$ cat src/rtl/sc_mac_seq.sv
// -----------------------------------------------------------------------------
// sc_mac_seq
//
// Sequencer for one stochastic-computing MAC lane. Each accepted operand pair
// is driven onto the MAC's BN_X/BN_Y inputs. The MAC's SNGs/LFSR are then
// cleared for one cycle and the MAC pipeline is flushed. After that, the ones
// in the MAC output stream Q are counted over a full window of STREAM_LEN
// cycles. NTERMS such counts are summed into a binary dot-product result,
// which is offered on a valid/ready output port.
//
// Ports:
//   clk        in   clock
//   rst        in   asynchronous reset, active-high
//   in_valid   in   operand pair valid
//   in_ready   out  sequencer can accept a pair (IDLE only)
//   in_x/in_y  in   BN operands, BW bits each
//   abort      in   synchronous abort of the current dot product
//   mac_x/y    out  operands held stable towards the MAC BN_X/BN_Y
//   mac_clr    out  one-cycle clear pulse for the MAC SNGs/LFSR
//   mac_q      in   MAC stochastic output bit
//   out_valid  out  dot-product result valid
//   out_ready  in   consumer accepts the result
//   out_sum    out  accumulated ones count (ACC_W bits)
//   busy       out  high in every state except IDLE
// -----------------------------------------------------------------------------
module sc_mac_seq #(
  parameter int BW         = 7,
  parameter int STREAM_LEN = 128,
  parameter int PIPE_LAT   = 2,
  parameter int NTERMS     = 4,
  parameter int ACC_W      = 10
) (
  input  logic             clk,
  input  logic             rst,
  input  logic             in_valid,
  output logic             in_ready,
  input  logic [BW-1:0]    in_x,
  input  logic [BW-1:0]    in_y,
  input  logic             abort,
  output logic [BW-1:0]    mac_x,
  output logic [BW-1:0]    mac_y,
  output logic             mac_clr,
  input  logic             mac_q,
  output logic             out_valid,
  input  logic             out_ready,
  output logic [ACC_W-1:0] out_sum,
  output logic             busy
);

  // Ones counter must hold a full window of ones.
  localparam int ONES_W = $clog2(STREAM_LEN + 1);
  // One shared cycle counter serves both the FLUSH and the STREAM phase.
  localparam int CNT_MAX = (STREAM_LEN > PIPE_LAT) ? STREAM_LEN : PIPE_LAT;
  localparam int CNT_W   = $clog2(CNT_MAX + 1);
  localparam int TERM_W  = $clog2(NTERMS + 1);

  localparam logic [CNT_W-1:0]  FLUSH_LAST  = CNT_W'(PIPE_LAT - 1);
  localparam logic [CNT_W-1:0]  STREAM_LAST = CNT_W'(STREAM_LEN - 1);
  localparam logic [TERM_W-1:0] TERM_LAST   = TERM_W'(NTERMS - 1);

  typedef enum logic [2:0] {
    S_IDLE,
    S_LOAD,
    S_FLUSH,
    S_STREAM,
    S_DONE
  } state_t;

  state_t              r_state;
  logic [BW-1:0]       r_mac_x;
  logic [BW-1:0]       r_mac_y;
  logic                r_mac_clr;
  logic                r_in_ready;
  logic                r_out_valid;
  logic [ACC_W-1:0]    r_out_sum;
  logic                r_busy;
  logic [ACC_W-1:0]    r_acc;
  logic [ONES_W-1:0]   r_ones;
  logic [CNT_W-1:0]    r_cnt;
  logic [TERM_W-1:0]   r_term;

  logic [ACC_W-1:0]    w_acc_next;

  // The bit arriving on the last STREAM cycle is not yet in r_ones. It is
  // added here directly, so the window closes on the same edge as the count.
  always_comb begin
    w_acc_next = r_acc + ACC_W'(r_ones) + ACC_W'(mac_q);
  end

  always_ff @(posedge clk or posedge rst) begin
    if (rst) begin
      r_state     <= S_IDLE;
      r_mac_x     <= '0;
      r_mac_y     <= '0;
      r_mac_clr   <= 1'b0;
      r_in_ready  <= 1'b1;
      r_out_valid <= 1'b0;
      r_out_sum   <= '0;
      r_busy      <= 1'b0;
      r_acc       <= '0;
      r_ones      <= '0;
      r_cnt       <= '0;
      r_term      <= '0;
    end else if (abort) begin
      // Abort wins over a same-cycle handshake and discards any partial sum.
      // In IDLE, only the accumulator and the term index change; the other
      // fields already hold these values.
      r_state     <= S_IDLE;
      r_mac_clr   <= 1'b0;
      r_in_ready  <= 1'b1;
      r_out_valid <= 1'b0;
      r_busy      <= 1'b0;
      r_acc       <= '0;
      r_ones      <= '0;
      r_cnt       <= '0;
      r_term      <= '0;
    end else begin
      case (r_state)
        S_IDLE: begin
          if (in_valid) begin
            // Operands stay on the MAC inputs until the next accepted pair.
            r_mac_x    <= in_x;
            r_mac_y    <= in_y;
            r_mac_clr  <= 1'b1;
            r_in_ready <= 1'b0;
            r_busy     <= 1'b1;
            r_state    <= S_LOAD;
          end
        end

        S_LOAD: begin
          r_mac_clr <= 1'b0;
          r_ones    <= '0;
          r_cnt     <= '0;
          r_state   <= (PIPE_LAT == 0) ? S_STREAM : S_FLUSH;
        end

        S_FLUSH: begin
          // Q carries no valid data while the MAC pipeline refills.
          if (r_cnt == FLUSH_LAST) begin
            r_cnt   <= '0;
            r_state <= S_STREAM;
          end else begin
            r_cnt <= r_cnt + CNT_W'(1);
          end
        end

        S_STREAM: begin
          r_ones <= r_ones + ONES_W'(mac_q);
          if (r_cnt == STREAM_LAST) begin
            r_cnt  <= '0;
            r_ones <= '0;
            r_acc  <= w_acc_next;
            r_term <= r_term + TERM_W'(1);
            if (r_term == TERM_LAST) begin
              r_out_valid <= 1'b1;
              r_out_sum   <= w_acc_next;
              r_state     <= S_DONE;
            end else begin
              r_in_ready <= 1'b1;
              r_busy     <= 1'b0;
              r_state    <= S_IDLE;
            end
          end else begin
            r_cnt <= r_cnt + CNT_W'(1);
          end
        end

        S_DONE: begin
          // Result is held until the consumer takes it.
          if (out_ready) begin
            r_out_valid <= 1'b0;
            r_acc       <= '0;
            r_term      <= '0;
            r_in_ready  <= 1'b1;
            r_busy      <= 1'b0;
            r_state     <= S_IDLE;
          end
        end

        default: begin
          r_mac_clr   <= 1'b0;
          r_in_ready  <= 1'b1;
          r_out_valid <= 1'b0;
          r_busy      <= 1'b0;
          r_state     <= S_IDLE;
        end
      endcase
    end
  end

  assign mac_x     = r_mac_x;
  assign mac_y     = r_mac_y;
  assign mac_clr   = r_mac_clr;
  assign in_ready  = r_in_ready;
  assign out_valid = r_out_valid;
  assign out_sum   = r_out_sum;
  assign busy      = r_busy;

endmodule

$ cat config.mk
export PLATFORM = asap7
export DESIGN_NAME = sc_mac_seq
export DESIGN_NICKNAME = d
export VERILOG_FILES = /design/src/rtl/sc_mac_seq.sv
export SDC_FILE = /design/constraint.sdc
export NUM_CORES = 1
export LEC_CHECK = 0
export BUFFER_PORTS_ARGS = -buffer_cell BUFx2_ASAP7_75t_R
export CAP_MARGIN = 5
export CORE_AREA = 1 1 14.3 14.5
export CORNER = TC
export CTS_BUF_LIST = BUFx8_ASAP7_75t_R BUFx16f_ASAP7_75t_R
export DETAILED_ROUTE_END_ITERATION = 10
export DIE_AREA = 0 0 15.3 15.5
export GPL_TIMING_DRIVEN = 0
export SETUP_SLACK_MARGIN = 50.0
export SLEW_MARGIN = 30
export SYNTH_ARGS = -nofsm -noshare
export SYNTH_HDL_FRONTEND = slang
export SYNTH_SLANG_ARGS = --single-unit
export TNS_END_PERCENT = 100
$ cat constraint.sdc
# times in ps, capacitances in fF
create_clock -name clk -period 355 [get_ports clk]
set_input_delay 53.25 -clock clk [delete_from_list [all_inputs] [get_ports clk]]
set_output_delay 53.25 -clock clk [all_outputs]
set_load 2 [all_outputs]
# Word-level counts from Yosys, hierarchy flattened

Index checks and enable logic that the tools add are counted.

Register bits after elaboration: 60
Latch bits: 0
Memory bits (writable): 0
Bits in read-only memories: 0
Bits of input ports: 20
Output and inout port bits: 28
Logic and storage cells: 87
Memories: 0

Add/sub/neg operators: 5
$mul: 0
Divide/modulo/power cells: 0
Magnitude comparators: 0
Equality and inequality tests: 16
Shift-type cells: 0
Multiplexer cells: 39
Bitwise logic cells: 1
Reductions and logical operators: 14

Operators with widths:

| operator              | number |
|---|---|
| $mux W8               | 5 |
| $mux W10              | 3 |
| $mux W3               | 8 |
| $pmux W8 S3           | 1 |
| $pmux W10 S2          | 1 |
| $ne A3 B3 Y1 const B  | 6 |
| $pmux W8 S2           | 1 |
| $pmux W3 S5           | 1 |
| $mux W1               | 14 |
| $reduce_and A4 Y1     | 3 |
| $add A10 B1 Y10       | 1 |
| $add A10 B8 Y10       | 1 |
| $eq A3 B2 Y1 const B  | 3 |
| $add A8 B1 Y8         | 1 |
| $add A8 B1 Y8 const B | 1 |
| $eq A8 B1 Y1 const B  | 1 |
| $eq A8 B7 Y1 const B  | 1 |
| $pmux W1 S4           | 2 |
| $ne A2 B1 Y1 const B  | 3 |
| $pmux W3 S2           | 1 |
| $reduce_and A3 Y1     | 2 |
| $reduce_bool A3 Y1    | 2 |
| $reduce_or A3 Y1      | 2 |
| $reduce_and A5 Y1     | 1 |
| 10 further kinds      | 10 |

# Logic depth before layout (Yosys ltp)

Gate-level depths: netlist of run 1.

Depth in word-level cells: 5
Mapped depth: 10

# Least setup slack after synthesis of run 1

No wires, ideal clock.

Path type: reg2reg
From: register r_ones[0]
To: register r_out_sum[8], in the netlist out_sum[8]
Library setup time: 18.8 ps
Arrival time: 316.5 ps
Data required time: 336.2 ps
Setup slack: 19.8 ps
Stages on the path, launching flop included: 11
Period minus slack after synthesis: 335.2 ps
Path through: DFFASRHQNx1 > INVx1 > FAx1 > INVx1 > FAx1 > MAJx2 > OA21x2 > OA21x2 > OA21x2 > XOR2x2 > OA21x2

Longest elaborated chain between the ends: 2

Ends and longest elaborated chain:

| item                   | RTL line | RTL |
|---|---|---|
| from (decl)            | 78       | `logic [ONES_W-1:0] r_ones;` |
| from (signal assigned) | 149      | `r_ones <= r_ones + ONES_W'(mac_q);` |
| $add A10 B8 Y10        | 87       | `w_acc_next = r_acc + ACC_W'(r_ones) + ACC_W'(mac_q);` |
| $add A10 B1 Y10        | 87       |  |
| to (signal assigned)   | 157      | `r_out_sum <= w_acc_next;` |
| to (decl)              | 75       | `logic [ACC_W-1:0] r_out_sum;` |

No other way between the ends.
A chain may end at the register's enable or synchronous reset.

# Worst setup path after layout of run 1

From: register r_acc[0]
To: register r_out_sum[8], in the netlist out_sum[8]

Longest elaborated chain between the ends: 2

Ends and longest elaborated chain:

| item                   | RTL line | RTL |
|---|---|---|
| from (decl)            | 77       | `logic [ACC_W-1:0] r_acc;` |
| from (signal assigned) | 153      | `r_acc <= w_acc_next;` |
| $add A10 B8 Y10        | 87       |  |
| $add A10 B1 Y10        | 87       |  |

No other way between the ends.

==> flow_metrics.env, run 1 <==
export IMPL_start_util=0.284
export IMPL_die_height_um=15.5
export IMPL_vdd_drop_max_mv=2.85
export IMPL_fin_skew_ps=2.57
export IMPL_cts_root_buffer_cell="BUFx8"
export IMPL_fin_total_pwr_uw=711
export IMPL_fillers=886
export IMPL_design_die_area_um2=237
export IMPL_finish_net_count=516
export IMPL_detailedPlacementHpwl_um=718
export IMPL_postLayoutSetupSlackWorst_ps=22.7
export IMPL_tritoncts="built"
export IMPL_flow_area_growth_from_synthesis_pct=29.0
export IMPL_worstPathMaxFanout=3
export IMPL_insertedDiodeCount=0
export IMPL_post_place_setup_slack_ps=7.62
export IMPL_wl_um=947
export IMPL_gr_usage_all_layers=0.0494
export IMPL_kind_of_end_point_of_the_critical_path="register"
export IMPL_synth_xor_area_share=0.0612
export IMPL_die_width_um=15.3
export IMPL_numCtsBuffers=9
export IMPL_final_cell_mix="DFFASRHQNx1 (60), TIEHIx1 (60), BUFx2 (59)"
export IMPL_max_cap_violations=0
export IMPL_run_status="complete, no violations"
export IMPL_syn_std_cell_area_um2=49.8
export IMPL_kind_of_launch_point_of_the_worst_setup_path="register"
export IMPL_yosysWarningCount=1
export IMPL_synth_comb_area_leader="simple AND/OR/NAND/NOR gates"
export IMPL_first_pass_grt_wire_length_um=1510
export IMPL_worst_slew_pin_slew_ps=77.0
export IMPL_layout_drive_gt1_share=0.424
export IMPL_rsz0062_at_grt="yes"
export IMPL_detailed_route_drc_error_count=0
export IMPL_grt_overflow_total=0
export IMPL_timing_critical_path_buf_inv=2
export IMPL_drt_first_iter_violations=66
export IMPL_timing_critical_path_slowest_cell_delay_ps=63
export IMPL_finalHoldViolations=0
export IMPL_numPortBuffers=47
export IMPL_number_of_flip_flops_and_latches_in_the_synthesized_netlist=60
export IMPL_post_cts_hold_buffer_count=0
export IMPL_first_global_vias=3184
export IMPL_synth_compound_area_frac=0.169
export IMPL_firstDrtPassIters=4
export IMPL_simple_gate_share_of_the_synthesized_area=0.221
export IMPL_final_clock_period_utilization_by_the_worst_path=0.936
export IMPL_routedWlPerCell_um=1.59
export IMPL_post_synthesis_adder_cell_area_fraction=0.0214
export IMPL_leakagePower_uw=0.0534
export IMPL_synth_avg_cell_area_um2=0.143
export IMPL_buffer_depth_of_the_longest_clock_path=2
export IMPL_pwr_density_cell_nw_per_um2=11100
export IMPL_report_final_setup_viol=0
export IMPL_hold_path_class="primary input to async pin"
export IMPL_floorplan_rows=49
export IMPL_cp_cell_instances="INVx1 -> FAx1 -> INVx1 -> FAx1 -> MAJx2 -> OA21x2 -> OA21x2 -> OA21x2 -> XOR2x2 -> OA21x2"
export IMPL_detail_route_vias_per_cell=5.94
export IMPL_critPathRequiredTime_ps=389
export IMPL_max_freq_mhz=3010
export IMPL_number_of_standard_cells_after_synthesis=347
export IMPL_gp_congestion=0.516
export IMPL_max_slew_violation_total_from_the_final_report=0
export IMPL_antenna_left=0
export IMPL_yosysUniqueCellTypes=37
export IMPL_synth_seq_area_share=0.457
export IMPL_worst_setup_path_type="register to register"
export IMPL_cell_type_of_the_slowest_stage_on_the_worst_timing_path="DFFASRHQNx1"
export IMPL_ios=48
export IMPL_cts_clk_slew_worst_paths_ps=14
export IMPL_clock_sinks=60
export IMPL_timing_max_slew_rel_slack=0.759
export IMPL_fin_crit_ps=332
export IMPL_setup_tns_ps=0
export IMPL_grt_start_max_net_pins=28
export IMPL_critical_path_top_delay_family="compound AO/OA/AOI/OAI gates"
export IMPL_placeableCoreArea_um2=175
export IMPL_cts_max_level=3
export IMPL_crit_arrival_ps=367
export IMPL_total_via_count_in_the_routed_design=3543
export IMPL_cp_common_cell="OA21x2"
export IMPL_worstSkewPairLatency_ps=52
what timing repair did:
| item | in CTS | in global routing |
|---|---|---|
| setup buffers | 16 | 11 |
| cloned | 0 | 1 |
| pin swaps | 8 | 12 |
| resized for setup | 0 | 7 |
| setup endpoints to repair | 18 | 27 |
registers in the layout, indices dropped and copies added, names as in the netlist, 3 cells and up:
| signal | count |
|---|---|
| r_ones | 8 |
| r_acc | 10 |
| mac_y | 7 |
| mac_x | 7 |
| r_state | 3 |
| r_term | 3 |
| out_sum | 10 |
| r_cnt | 8 |
synthesized netlist by cell type:
cell type / n / share of area
NAND3x1: 1 / 0.0032
XOR2x2: 9 / 0.029
DFFASRHQNx1: 60 / 0.46
AND4x2: 1 / 0.0023
NAND2x1: 31 / 0.054
MAJx2: 5 / 0.013
INVx1: 47 / 0.041
AOI211x1: 2 / 0.0070
OA21x2: 31 / 0.064
AO21x1: 12 / 0.021
BUFx2: 11 / 0.016
TIEHIx1: 1 / 0.00088
AND5x1: 2 / 0.0047
NOR2x1: 4 / 0.0070
BUFx6f: 2 / 0.0059
OR3x1: 11 / 0.019
AND2x2: 10 / 0.018
OAI21x1: 10 / 0.023
AND3x1: 19 / 0.033
OR5x1: 1 / 0.0023
AND4x1: 2 / 0.0041
OAI22x1: 7 / 0.020
AO21x2: 1 / 0.0020
INVx2: 2 / 0.0023
AOI21x1: 7 / 0.016
AO32x1: 2 / 0.0047
OR5x2: 1 / 0.0026
NAND2x2: 2 / 0.0059
FAx1: 2 / 0.0082
OR4x1: 8 / 0.016
OA211x2: 1 / 0.0023
XNOR2x2: 10 / 0.032
AO221x1: 1 / 0.0029
INVx4: 1 / 0.0018
OR2x2: 27 / 0.047
AO22x1: 2 / 0.0053
BUFx4f: 1 / 0.0023
layer usage:
| metal | global-route usage | vias to the layer above | part of all wire | routed length [um] |
|---|---|---|---|---|
| M7 | 0 | - | 0 | 0 |
| M6 | 0 | 0 | 0 | 0 |
| M5 | 0.0221 | 0 | 0.038 | 36 |
| M4 | 0.0159 | 28 | 0.081 | 77 |
| M3 | 0.0925 | 156 | 0.47 | 446 |
| M2 | 0.113 | 1987 | 0.41 | 386 |
| M1 | - | 1372 | - | - |
path summary, 6_finish.rpt:
kind	cells after the start	startpoint	to	slack (ps)
hold / removal	2	rst	out_sum[8]	7
hold reg to reg	1	in_ready	in_ready	59
min in group clk	3	out_ready	r_state[2]	36
setup / recovery	10	r_acc[0]	out_sum[8]	23
setup reg to reg	10	r_acc[0]	out_sum[8]	23
max in group asynchronous	4	rst	r_ones[6]	263
stage by stage:
stage,std cells,area [um^2],util,hold WS (ps)
2_1_floorplan,406,52.4,-,54.8
3_3_place_gp,551,58.7,0.335,56.7
3_5_place_dp,553,59.3,0.339,57.9
4_1_cts,584,62.9,0.360,5.64
5_1_grt,596,64.3,0.367,5.71
6_report,596,64.3,0.367,6.60
cell families (layout without fill, tap and decap cells):
family / after synthesis / after routing
flops: 60 / 60
simple gates: 120 / 120
other cells: 1 / 60
xor+xnor: 19 / 19
compound gates: 76 / 76
buf+inv: 64 / 156
fa+ha+maj: 7 / 7
power breakdown:
group          internal [uW]  switching, uW
Sequential               218           23.6
Combinational            145            147
Clock                    107           71.4
Total                    469            242
cell type report:
type	count	area, um^2	share of cell area
buffer	14	1.24	0.0193
clock buffer	11	1.92	0.0300
clock inverter	4	0.204	0.00318
inverter	50	2.33	0.0363
multi-input combinational	222	23.7	0.369
sequential	60	22.7	0.354
tap	98	2.86	0.0445
tie	60	2.62	0.0408
timing repair buffer	77	6.62	0.103
Power figures use the tool's default switching activity.
==> run 2, diff against run 1 <==
- clock period: 355 -> 314 ps (I/O delays scaled with it)
==> run 2 against run 1 <==
The run now ends with negative setup slack unresolved. Cell area rose by 2.8%. Utilization grew 1.0 points. Via count increased by 1.1%. Worst hold slack better by 24 ps. Register-to-register slack worse by 40 ps. Clock skew rose by 0.57 ps. Count of clock-buffer cells in the layout decreased by 1. Global-route usage rose by 0.31 points. Wire length rose by 4.6%. Sequential power up 13%. Critical endpoint is now r_acc[8].
==> flow_metrics.env, run 2 (same netlist as run 1, synthesis figures left out) <==
export IMPL_numPortBuffers=47
export IMPL_placeableCoreArea_um2=175
export IMPL_clock_sinks=60
export IMPL_routedWlPerCell_um=1.63
export IMPL_first_pass_grt_wire_length_um=1630
export IMPL_die_height_um=15.5
export IMPL_start_util=0.284
export IMPL_max_freq_mhz=3020
export IMPL_routed_wl_m3_um=497
export IMPL_total_via_count_in_the_routed_design=3581
export IMPL_wl_um=991
export IMPL_design_die_area_um2=237
export IMPL_hold_path_class="primary input to async pin"
export IMPL_antenna_left=0
export IMPL_fin_total_pwr_uw=826
export IMPL_gr_usage_all_layers=0.0525
export IMPL_cts_max_level=3
export IMPL_detailroute_wirelength_m4_um=77
export IMPL_rsz0062_at_grt="yes"
export IMPL_report_final_setup_viol=7
export IMPL_drt_first_iter_violations=62
export IMPL_kind_of_end_point_of_the_critical_path="register"
export IMPL_fin_crit_ps=332
export IMPL_placedCellCount=551
export IMPL_first_global_vias=3397
export IMPL_flow_area_growth_from_synthesis_pct=32.7
export IMPL_setup_tns_ps=-66.6
export IMPL_run_status="finished with violations"
export IMPL_postLayoutSetupSlackWorst_ps=-17.5
export IMPL_pwr_density_cell_nw_per_um2=12500
export IMPL_die_width_um=15.3
export IMPL_critPathRequiredTime_ps=344
export IMPL_worst_setup_path_type="register to register"
export IMPL_worst_slew_pin_slew_ps=194
export IMPL_firstDrtPassIters=3
export IMPL_grt_overflow_total=0
export IMPL_finalNonFillerCells=609
export IMPL_buffer_depth_of_the_longest_clock_path=2
export IMPL_detailed_route_drc_error_count=0
export IMPL_finalHoldViolations=0
export IMPL_worstPathMaxFanout=2
export IMPL_final_cell_mix="DFFASRHQNx1 (60), TIEHIx1 (60), BUFx2 (54)"
export IMPL_layout_cell_area_non_filler_um2=66.1
export IMPL_finish_net_count=529
export IMPL_max_slew_violation_total_from_the_final_report=0
export IMPL_gp_congestion=0.516
export IMPL_floorplan_rows=49
export IMPL_fin_skew_ps=3.14
export IMPL_tritoncts="built"
export IMPL_leakagePower_uw=0.0578
export IMPL_cts_clk_slew_worst_paths_ps=14
export IMPL_timing_max_slew_rel_slack=0.392
export IMPL_crit_arrival_ps=361
export IMPL_max_cap_violations=0
export IMPL_detailedPlacementHpwl_um=701
export IMPL_worstSkewPairLatency_ps=53
export IMPL_vdd_drop_max_mv=3.00
export IMPL_cts_root_buffer_cell="BUFx8"
export IMPL_final_clock_period_utilization_by_the_worst_path=1.06
export IMPL_insertedDiodeCount=0
export IMPL_layout_drive_gt1_share=0.458
export IMPL_violated_checks="negative setup slack"
export IMPL_grt_start_max_net_pins=61
export IMPL_kind_of_launch_point_of_the_worst_setup_path="register"
export IMPL_dpl_instance_area_um2=59.0
export IMPL_ios=48
export IMPL_numCtsBuffers=9
export IMPL_drt_m2_wl_um=388
export IMPL_detail_route_vias_per_cell=5.88
## run 2: report_power, final
part           internal, uW  total, uW  switching, uW
Clock                   113        200           86.8
Combinational           181        354            173
Sequential              246        273           27.0
Total                   539        826            287
## run 2: what timing repair did
action	in CTS	in global routing
setup endpoints to repair	48	46
hold buffers	0	0
pin swaps	33	25
resized for setup	14	9
gates cloned	1	0
setup buffers	31	11
## run 2: layer usage
layer,part of all wire,vias to the layer above,track usage
M5,0.028,0,0.0171
M7,0,-,0
M2,0.39,2009,0.118
M4,0.078,25,0.0189
M3,0.50,149,0.104
M6,0,0,0
M1,-,1398,-
## run 2: area by class of cell
class                           count  area [um^2]
Multi-Input combinational cell    222         24.1
Buffer                             14         1.41
Tap cell                           98         2.86
Inverter                           50         2.42
Timing Repair Buffer               90         7.80
Tie cell                           60         2.62
Sequential cell                    60         22.7
Clock buffer                       10         1.75
Clock inverter                      5        0.335
Fill cell                         842          109
## run 2: per-stage QoR
stage,setup WS [ps],utilization,hold slack (ps)
CTS,-17.6,0.370,30.1
detailed placement,-32.9,0.337,57.2
finish,-17.5,0.377,30.4
floorplan,-20.0,-,54.8
global placement,-32.7,0.337,56.8
global route,-28.4,0.377,29.7
## run 2: worst max-delay path, cell delays in order (launching register included)
cell	delay, ps
DFFASRHQNx1	60
INVx1	17
FAx1	30
INVx1	21
FAx1	34
MAJx2	31
OA21x2	23
OA21x2	24
OA21x2	26
BUFx6f	18
AOI21x1	10
OAI22x1	16
## run 2: final timing paths
kind	startpoint	to	slack, ps	cells after the start
hold reg to reg	in_ready	in_ready	60	1
max in group asynchronous	rst	in_ready	197	2
min in group clk	out_ready	r_state[2]	32	3
hold / removal	rst	mac_x[1]	30	2
setup / recovery	r_acc[0]	r_acc[8]	-18	11
setup reg to reg	r_acc[0]	r_acc[8]	-18	11
==> run 3, diff against run 2 <==
- CAP_MARGIN: 5 -> unset
- CORE_AREA: 1 1 14.3 14.5 -> 1 1 10.3 10.5
- DIE_AREA: 0 0 15.3 15.5 -> 0 0 11.3 11.5
- PLACE_DENSITY: unset -> 0.81
- SKIP_CTS_REPAIR_TIMING: unset -> 1
==> run 3 against run 2 <==
The flow still finishes with violations (negative setup slack). Count of clock-buffer cells in the layout unchanged. Cell count decreased by 6.1%. Sequential power about the same. Power increased by 1.1%. Clock power increased by 5%. Global-route usage increased by 3.2 points. Clock skew decreased by 0.053 ps. Sequential share of layout area increased by 0.84 points. Via count increased by 2.3%. Largest cell class unchanged.
==> flow_metrics.env, run 3 (same netlist as run 1, synthesis figures left out) <==
export IMPL_layout_cell_area_non_filler_um2=64.5
export IMPL_finish_net_count=521
export IMPL_worst_setup_path_startpoint="r_ones[0]"
export IMPL_report_final_setup_viol=6
export IMPL_gr_usage_all_layers=0.0848
export IMPL_design_die_area_um2=130
export IMPL_detailed_route_drc_error_count=0
export IMPL_cts_root_buffer_cell="BUFx8"
export IMPL_dpl_instance_area_um2=58.2
export IMPL_hold_slack_ps=29.8
export IMPL_seq_area_um2=22.7
export IMPL_crit_arrival_ps=374
export IMPL_fin_util=0.761
export IMPL_antenna_left=0
export IMPL_die_height_um=11.5
export IMPL_postLayoutSetupSlackWorst_ps=-25.7
export IMPL_fin_crit_ps=340
export IMPL_max_freq_mhz=2940
export IMPL_hold_path_class="primary input to register"
export IMPL_flow_area_growth_from_synthesis_pct=29.5
export IMPL_grt_overflow_total=0
export IMPL_cts_max_level=3
export IMPL_gp_congestion=0.528
export IMPL_firstDrtPassIters=4
export IMPL_placeableCoreArea_um2=84.8
export IMPL_first_pass_grt_wire_length_um=1440
export IMPL_finalHoldViolations=0
export IMPL_critPathRequiredTime_ps=348
export IMPL_first_global_vias=3245
export IMPL_worstPathMaxFanout=3
export IMPL_timing_max_slew_rel_slack=0.440
export IMPL_detail_route_vias_per_cell=6.40
export IMPL_layout_drive_gt1_share=0.452
export IMPL_post_place_setup_slack_ps=-29.3
export IMPL_routedWlPerCell_um=1.65
export IMPL_numCtsBuffers=9
export IMPL_final_clock_period_utilization_by_the_worst_path=1.08
export IMPL_worstSkewPairLatency_ps=53
export IMPL_grt_start_max_net_pins=61
export IMPL_die_width_um=11.3
export IMPL_wl_um=945
export IMPL_drt_first_iter_violations=88
export IMPL_reg2reg_from="r_ones[0]"
export IMPL_ios=48
export IMPL_floorplan_rows=34
export IMPL_final_cell_mix="DFFASRHQNx1 (60), TIEHIx1 (60), BUFx2 (54)"
export IMPL_rsz0062_at_grt="yes"
export IMPL_detailedPlacementHpwl_um=648
export IMPL_pwr_density_cell_nw_per_um2=13000
export IMPL_cts_clk_slew_worst_paths_ps=16
export IMPL_violated_checks="negative setup slack"
export IMPL_insertedDiodeCount=0
export IMPL_kind_of_end_point_of_the_critical_path="register"
export IMPL_max_cap_violations=0
export IMPL_max_slew_violation_total_from_the_final_report=0
export IMPL_vdd_drop_max_mv=5.12
export IMPL_total_via_count_in_the_routed_design=3663
export IMPL_fillers=385
export IMPL_kind_of_launch_point_of_the_worst_setup_path="register"
export IMPL_leakagePower_uw=0.0557
export IMPL_start_util=0.587
export IMPL_tritoncts="built"
export IMPL_setup_tns_ps=-84.6
export IMPL_multi_input_area_um2=24.2
export IMPL_clock_sinks=60
export IMPL_worst_setup_path_type="register to register"
export IMPL_run_status="finished with violations"
export IMPL_numPortBuffers=47
export IMPL_buffer_depth_of_the_longest_clock_path=2
export IMPL_fin_skew_ps=3.08
export IMPL_worst_slew_pin_slew_ps=179
export IMPL_worst_hold_startpoint="out_ready"
run 3: final timing paths:
| kind | to | slack, ps | cells after the start |
|---|---|---|---|
| worst max-delay path | out_sum[8] | -26 | 10 |
| worst min-delay path | r_state[2] | 30 | 3 |
| worst max register to register | out_sum[8] | -26 | 10 |
| worst min register to register | r_acc[1] | 59 | 1 |
| max in group asynchronous | in_ready | 199 | 2 |
| min in group asynchronous | r_acc[5] | 32 | 2 |
run 3: final cells by class:
| class | instances | share of cell area |
|---|---|---|
| Buffer | 14 | 0.0228 |
| Clock buffer | 10 | 0.0271 |
| Clock inverter | 6 | 0.00723 |
| Inverter | 50 | 0.0373 |
| Multi-Input combinational cell | 222 | 0.375 |
| Sequential cell | 60 | 0.353 |
| Tap cell | 68 | 0.0307 |
| Tie cell | 60 | 0.0407 |
| Timing Repair Buffer | 82 | 0.106 |
run 3: critical path, cell delays in order (launching register included):
cell,delay [ps]
DFFASRHQNx1,66
INVx2,18
FAx1,25
INVx1,20
FAx1,27
MAJx2,35
OA21x2,19
OA21x2,26
OA21x2,30
XOR2x2,35
OA21x2,20
run 3: stage by stage:
| step | instances | total power (uW) |
|---|---|---|
| after global routing | 572 | 863 |
| after detailed placement | 521 | 574 |
| after global placement | 521 | 570 |
| after floorplan | 406 | 511 |
| after CTS | 537 | 782 |
| final | 572 | 835 |
run 3: where the power goes:
part	total (uW)	switching, uW	internal, uW
Sequential	273	27.4	246
Combinational	353	174	179
Clock	209	93.5	116
Total	835	295	540
run 3: routing by layer:
metal,GRT usage,vias up,wire [um]
M1,-,1383,-
M2,0.195,2035,341
M6,0,0,0
M4,0.0256,26,106
M7,0,-,0
M3,0.170,219,471
M5,0.0275,0,25
